===== src/rtl/pe_pkg.sv =====
// Shared constants and width helpers for the fixed-point MAC bank.
package pe_pkg;

  localparam logic RND_TRUNC    = 1'b0;
  localparam logic RND_HALF_UP  = 1'b1;

  function automatic int calc_w(input int int_bits, input int frac_bits);
    return int_bits + frac_bits;
  endfunction

  function automatic int calc_p(input int w);
    return 2 * w;
  endfunction

  function automatic int calc_aw(input int p, input int guard_bits);
    return p + guard_bits;
  endfunction

  function automatic int calc_iw(input int num_acc);
    return $clog2(num_acc);
  endfunction

endpackage


===== src/rtl/pe_round_sat.sv =====
// Converts a wide accumulator to a W-bit result: optional half-up rounding,
// arithmetic shift by FRAC_BITS, then clamp to the signed W-bit range.
module pe_round_sat
  import pe_pkg::*;
#(
  parameter int W         = 16,
  parameter int FRAC_BITS = 9,
  parameter int AW        = 36
) (
  input  logic [AW-1:0] acc,
  input  logic          rnd,
  output logic [W-1:0]  data,
  output logic          sat
);

  // One extra MSB keeps the rounding add from wrapping at the positive limit.
  localparam int EW = AW + 1;

  logic signed [EW-1:0] ext_s;
  logic signed [EW-1:0] rnd_s;
  logic signed [EW-1:0] sum_s;
  logic signed [EW-1:0] shr_s;
  logic signed [EW-1:0] max_s;
  logic signed [EW-1:0] min_s;

  // Round, shift and clamp.
  always_comb begin
    ext_s = {acc[AW-1], acc};
    rnd_s = '0;
    if (rnd == RND_HALF_UP) begin
      rnd_s[FRAC_BITS-1] = 1'b1;
    end else begin
      rnd_s[FRAC_BITS-1] = 1'b0;
    end
    sum_s = ext_s + rnd_s;
    shr_s = sum_s >>> FRAC_BITS;
    max_s = '0;
    max_s[W-2:0] = '1;
    min_s = '1;
    min_s[W-2:0] = '0;
    if (shr_s > max_s) begin
      data = max_s[W-1:0];
      sat  = 1'b1;
    end else if (shr_s < min_s) begin
      data = min_s[W-1:0];
      sat  = 1'b1;
    end else begin
      data = shr_s[W-1:0];
      sat  = 1'b0;
    end
  end

endmodule


===== src/rtl/pe_mac_bank.sv =====
// Bank of NUM_ACC signed accumulators fed by a two-stage MAC pipeline,
// with a one-cycle-latency formatted read port.
module pe_mac_bank
  import pe_pkg::*;
#(
  parameter int INT_BITS   = 7,
  parameter int FRAC_BITS  = 9,
  parameter int NUM_ACC    = 8,
  parameter int GUARD_BITS = 4,
  localparam int W  = calc_w(INT_BITS, FRAC_BITS),
  localparam int P  = calc_p(W),
  localparam int AW = calc_aw(P, GUARD_BITS),
  localparam int IW = calc_iw(NUM_ACC)
) (
  input  logic          clk,
  input  logic          rst,
  input  logic          in_valid,
  output logic          in_ready,
  input  logic [W-1:0]  in_a,
  input  logic [W-1:0]  in_b,
  input  logic [IW-1:0] in_sel,
  input  logic          in_clear,
  input  logic          rd_valid,
  output logic          rd_ready,
  input  logic [IW-1:0] rd_sel,
  input  logic          rd_round,
  input  logic          rd_zero,
  output logic          out_valid,
  input  logic          out_ready,
  output logic [W-1:0]  out_data,
  output logic          out_sat
);

  logic                 s1_valid_r;
  logic signed [P-1:0]  s1_prod_r;
  logic [IW-1:0]        s1_sel_r;
  logic                 s1_clear_r;
  logic signed [AW-1:0] acc_r [NUM_ACC];

  logic signed [P-1:0]  prod_s;
  logic signed [AW-1:0] prod_ext_s;
  logic signed [AW-1:0] acc_upd_s;
  logic [AW-1:0]        rd_val_s;
  logic                 mac_fire_s;
  logic                 rd_fire_s;
  logic [W-1:0]         fmt_data_s;
  logic                 fmt_sat_s;

  assign in_ready   = !rst;
  assign mac_fire_s = in_valid & in_ready;
  assign prod_s     = $signed({{W{in_a[W-1]}}, in_a}) * $signed({{W{in_b[W-1]}}, in_b});
  assign prod_ext_s = {{GUARD_BITS{s1_prod_r[P-1]}}, s1_prod_r};

  // A read of an index with a pending stage-1 op, or a stalled output, must wait.
  assign rd_ready  = !rst
                   & !(s1_valid_r & (s1_sel_r == rd_sel))
                   & !(out_valid & !out_ready);
  assign rd_fire_s = rd_valid & rd_ready;

  // Stage-2 accumulator update value.
  always_comb begin
    if (s1_clear_r) begin
      acc_upd_s = prod_ext_s;
    end else begin
      acc_upd_s = acc_r[s1_sel_r] + prod_ext_s;
    end
  end

  // Read value with same-cycle stage-2 write forwarded.
  always_comb begin
    if (s1_valid_r && (s1_sel_r == rd_sel)) begin
      rd_val_s = acc_upd_s;
    end else begin
      rd_val_s = acc_r[rd_sel];
    end
  end

  pe_round_sat #(
    .W         (W),
    .FRAC_BITS (FRAC_BITS),
    .AW        (AW)
  ) u_round_sat (
    .acc  (rd_val_s),
    .rnd  (rd_round),
    .data (fmt_data_s),
    .sat  (fmt_sat_s)
  );

  // Stage-1 product register.
  always_ff @(posedge clk) begin
    if (rst) begin
      s1_valid_r <= 1'b0;
      s1_prod_r  <= '0;
      s1_sel_r   <= '0;
      s1_clear_r <= 1'b0;
    end else begin
      s1_valid_r <= mac_fire_s;
      s1_prod_r  <= prod_s;
      s1_sel_r   <= in_sel;
      s1_clear_r <= in_clear;
    end
  end

  // Accumulator bank; read-zero wins over a same-cycle stage-2 write.
  always_ff @(posedge clk) begin
    if (rst) begin
      for (int i = 0; i < NUM_ACC; i++) begin
        acc_r[i] <= '0;
      end
    end else begin
      if (s1_valid_r) begin
        acc_r[s1_sel_r] <= acc_upd_s;
      end
      if (rd_fire_s && rd_zero) begin
        acc_r[rd_sel] <= '0;
      end
    end
  end

  // Output register with hold-while-stalled behaviour.
  always_ff @(posedge clk) begin
    if (rst) begin
      out_valid <= 1'b0;
      out_data  <= '0;
      out_sat   <= 1'b0;
    end else if (rd_fire_s) begin
      out_valid <= 1'b1;
      out_data  <= fmt_data_s;
      out_sat   <= fmt_sat_s;
    end else if (out_ready) begin
      out_valid <= 1'b0;
    end
  end

endmodule


===== config.mk =====
export PLATFORM = asap7
export DESIGN_NAME = pe_mac_bank
export DESIGN_NICKNAME = d
export VERILOG_FILES = /design/src/rtl/pe_pkg.sv /design/src/rtl/pe_round_sat.sv /design/src/rtl/pe_mac_bank.sv
export SDC_FILE = /design/constraint.sdc
export NUM_CORES = 2
export LEC_CHECK = 0
export BUFFER_PORTS_ARGS = -buffer_cell BUFx4_ASAP7_75t_R
export CORE_MARGIN = 0.75
export CORE_UTILIZATION = 52
export CORNER = TC
export DETAILED_ROUTE_END_ITERATION = 8
export PLACE_DENSITY_LB_ADDON = 0.15
export SYNTH_ARGS = -nofsm -noshare
export SYNTH_HDL_FRONTEND = slang
export SYNTH_SLANG_ARGS = --single-unit
export TNS_END_PERCENT = 30

===== constraint.sdc =====
# times in ps, capacitances in fF
create_clock -name clk -period 2950 [get_ports clk]
set_input_delay 590 -clock clk [delete_from_list [all_inputs] [get_ports clk]]
set_output_delay 590 -clock clk [all_outputs]
set_load 1 [all_outputs]

==> results.json <==
{
  "grt-ovfl-total": 0,
  "grt_pass1_wl_um": 20300,
  "wl_per_cell_um": 3.16,
  "num_antenna_cells": 0,
  "seqPwrFrac": 0.154,
  "layout_common_cells": "INVx1, OR3x1, NAND2x1",
  "ant_nets": 0,
  "critPathLaunchType": "primary input",
  "via_per_inst": 8.55,
  "clock_tree.root_cell": "BUFx8",
  "switching_share": 0.418,
  "critPathKind": "primary input to flip-flop",
  "core-area_um2": 952,
  "final_common_cell": "INVx1",
  "port-buffer-count": 65,
  "place_ws_ps": 1364,
  "p_leak_nw": 446,
  "critical_path_arrival_ps": 1560,
  "grt_usage": 0.155,
  "max_freq_ghz": 0.673,
  "rrSetupSlack_ps": 1939,
  "dpl.hpwl_um": 9750,
  "worstHoldPathCells": 2,
  "fp.dieW_um": 32.5,
  "first_global_vias": 32843,
  "numCtsBuffers": 22,
  "ys.flop_type": "DFFHQNx1",
  "setup_tns_ps": 0,
  "setup.worst_path.end_class": "flip-flop",
  "switchingPower_mw": 0.476,
  "ff2ff_path_depth": 19,
  "vias": 38134,
  "ys_seq_area_frac": 0.200,
  "cts_resized": 0,
  "finalNetCount": 4435,
  "fin_crit_ps": 1485,
  "firstDrtPassIters": 5,
  "initial_utilization": 0.525,
  "synth_cell_types": 51,
  "finalClockSkew_ps": 12.7,
  "layout-drive-gt1-share": 0.312,
  "cap_viol_max_count": 0,
  "nFillCells": 5347,
  "worst_pin_slew_ps": 277,
  "syn_nets": 4614,
  "dp_cells": 4419,
  "syn_area_um2": 500,
  "min_path_type": "flip-flop to flip-flop",
  "post_cts.repair.setup_buffers": 0,
  "dieArea_mm2": 0.00106,
  "layout.cells.non_filler": 4459,
  "path_max_fanout": 19,
  "die_h_um": 32.5,
  "clkLatencyLatePin_ps": 99,
  "p_int_mw": 0.661,
  "clk_pin_slew_worst_paths_ps": 16,
  "p_per_area_mw_per_mm2": 2250,
  "drc": 0,
  "async_flop_share": 0,
  "relSlewSlack": 0.133,
  "clock_sinks": 343,
  "crit_end": "s1_prod_r[31]",
  "hold_start": "acc_r[5][0]",
  "slew_viol_final": 0,
  "timing.rr.end": "out_data[14]",
  "syn_to_final_growth_pct": 1.15,
  "hold_viol": 0,
  "required_ps": 3025,
  "hold_buffers": 0,
  "setup_viol": 0,
  "ios": 66,
  "finalCritPeriodShare": 0.503,
  "wirelength_um": 14100,
  "crit_path_start": "in_b[2]",
  "tritoncts": "built",
  "cts_buffer_depth": 3,
  "setup_slack_ps": 1465,
  "ir_worst_vdd_uv": 2990,
  "rsz0062_at_grt": "false",
  "htreeDepth": 1,
  "gp_congestion": 0.627,
  "status": "completed",
  "syn-mean-instance-area_um2": 0.115,
  "reg2reg_from": "s1_sel_r[0]",
  "clkPwrFrac": 0.107,
  "rows": 114,
  "combinationalPowerShare": 0.738,
  "utilization": 0.531,
  "power_mw": 1.14,
  "grt_max_degree": 150,
  "drtIter0Drc": 933,
  "yosysWarningCount": 1,
  "yosys_register_bits": 343,
  "synthCells": 4336
}
[worst min path at each step]
stage | endpoint | slack (ps)
2_1_floorplan | acc_r[3][0] | 62
3_3_place_gp | acc_r[3][2] | 63
3_5_place_dp | acc_r[5][0] | 63
4_1_cts | acc_r[5][0] | 64
5_1_grt | acc_r[5][2] | 66
6_report | acc_r[5][0] | 64
[worst max-delay path, cell delays in order]
cell and delay (ps):
BUFx4 34, AND2x2 37, FAx1 93, XOR2x2 52, XOR2x2 37, FAx1 68, INVx1 18, FAx1 65
INVx1 20, FAx1 36, INVx1 25, FAx1 30, OR2x2 32, AO21x1 21, AO32x1 45, OAI21x1 26
AO222x2 36, OA211x2 30, NOR3x1 17, MAJx2 32, MAJx2 33, OR4x1 49, OA21x2 32, MAJx2 29
MAJx2 28, XNOR2x2 28, NOR2x1 10
[power by group through the flow]
stage | Clock (mW) | Combinational (mW) | Sequential [mW]
2_1_floorplan | 0 | 0.765 | 0.177
3_3_place_gp | 0 | 0.839 | 0.180
3_5_place_dp | 0 | 0.843 | 0.180
4_1_cts | 0.121 | 0.843 | 0.176
5_1_grt | 0.125 | 0.882 | 0.176
6_report | 0.122 | 0.840 | 0.175
[cell type report]
class                           instances  area, um^2  share of cell area
Clock buffer                           37        9.52              0.0188
Clock inverter                          3       0.714             0.00141
Inverter                              577        25.3              0.0500
Multi-Input combinational cell       3109         351               0.695
Sequential cell                       343         100               0.198
Timing Repair Buffer                  104        10.3              0.0203
Tap cell                              286        8.34              0.0165
[routing by layer]
metal,part of all wire,GRT usage,wire length (um)
M2,0.37,0.372,5140
M3,0.48,0.310,6730
M4,0.12,0.0369,1710
M5,0.036,0.0346,506
M6,0,0,0
M7,0,0,0
[cells in the mapped netlist (all sizes together) (24+ instances only)]
cell type	number	area share
AND2	342	0.060
AND3	96	0.017
OA22	25	0.0073
NAND2	412	0.072
AND4	50	0.010
MAJ	69	0.018
BUF	307	0.046
INV	577	0.051
OAI22	26	0.0076
AO31	24	0.011
AOI21	201	0.047
XNOR2	145	0.047
AO21	117	0.020
XOR2	74	0.024
FA	232	0.095
OAI21	40	0.0093
NOR2	249	0.044
OR2	50	0.0088
OA21	210	0.043
OA211	164	0.038
OR3	412	0.072
DFFHQN	343	0.20
[cell families (layout without fill, tap and decap cells)]
group / Yosys count / after routing / synth area share
adders and majority gates: 301 / 301 / 0.113
and+or+nand+nor: 1671 / 1671 / 0.299
AOI/OAI and AO/OA: 918 / 918 / 0.221
DFF: 343 / 343 / 0.200
xor gates and xnor gates: 219 / 219 / 0.0703
buffers and inverters: 884 / 721 / 0.0970
[flip-flops by register name (all words and copies together), names as in the netlist]
register,cells
acc_r,288
s1_sel_r,3
s1_clear_r,1
out_sat,1
out_valid,1
s1_valid_r,1
out_data,16
s1_prod_r,32
[metrics by stage]
| step | instance area [um^2] | hold WS [ps] |
|---|---|---|
| global placement | 495 | 63.4 |
| global route | 506 | 65.7 |
| finish | 506 | 63.8 |
| CTS | 506 | 63.7 |
| floorplan | 500 | 62.0 |
| detailed placement | 495 | 63.2 |
Power figures use the tool's default switching activity.
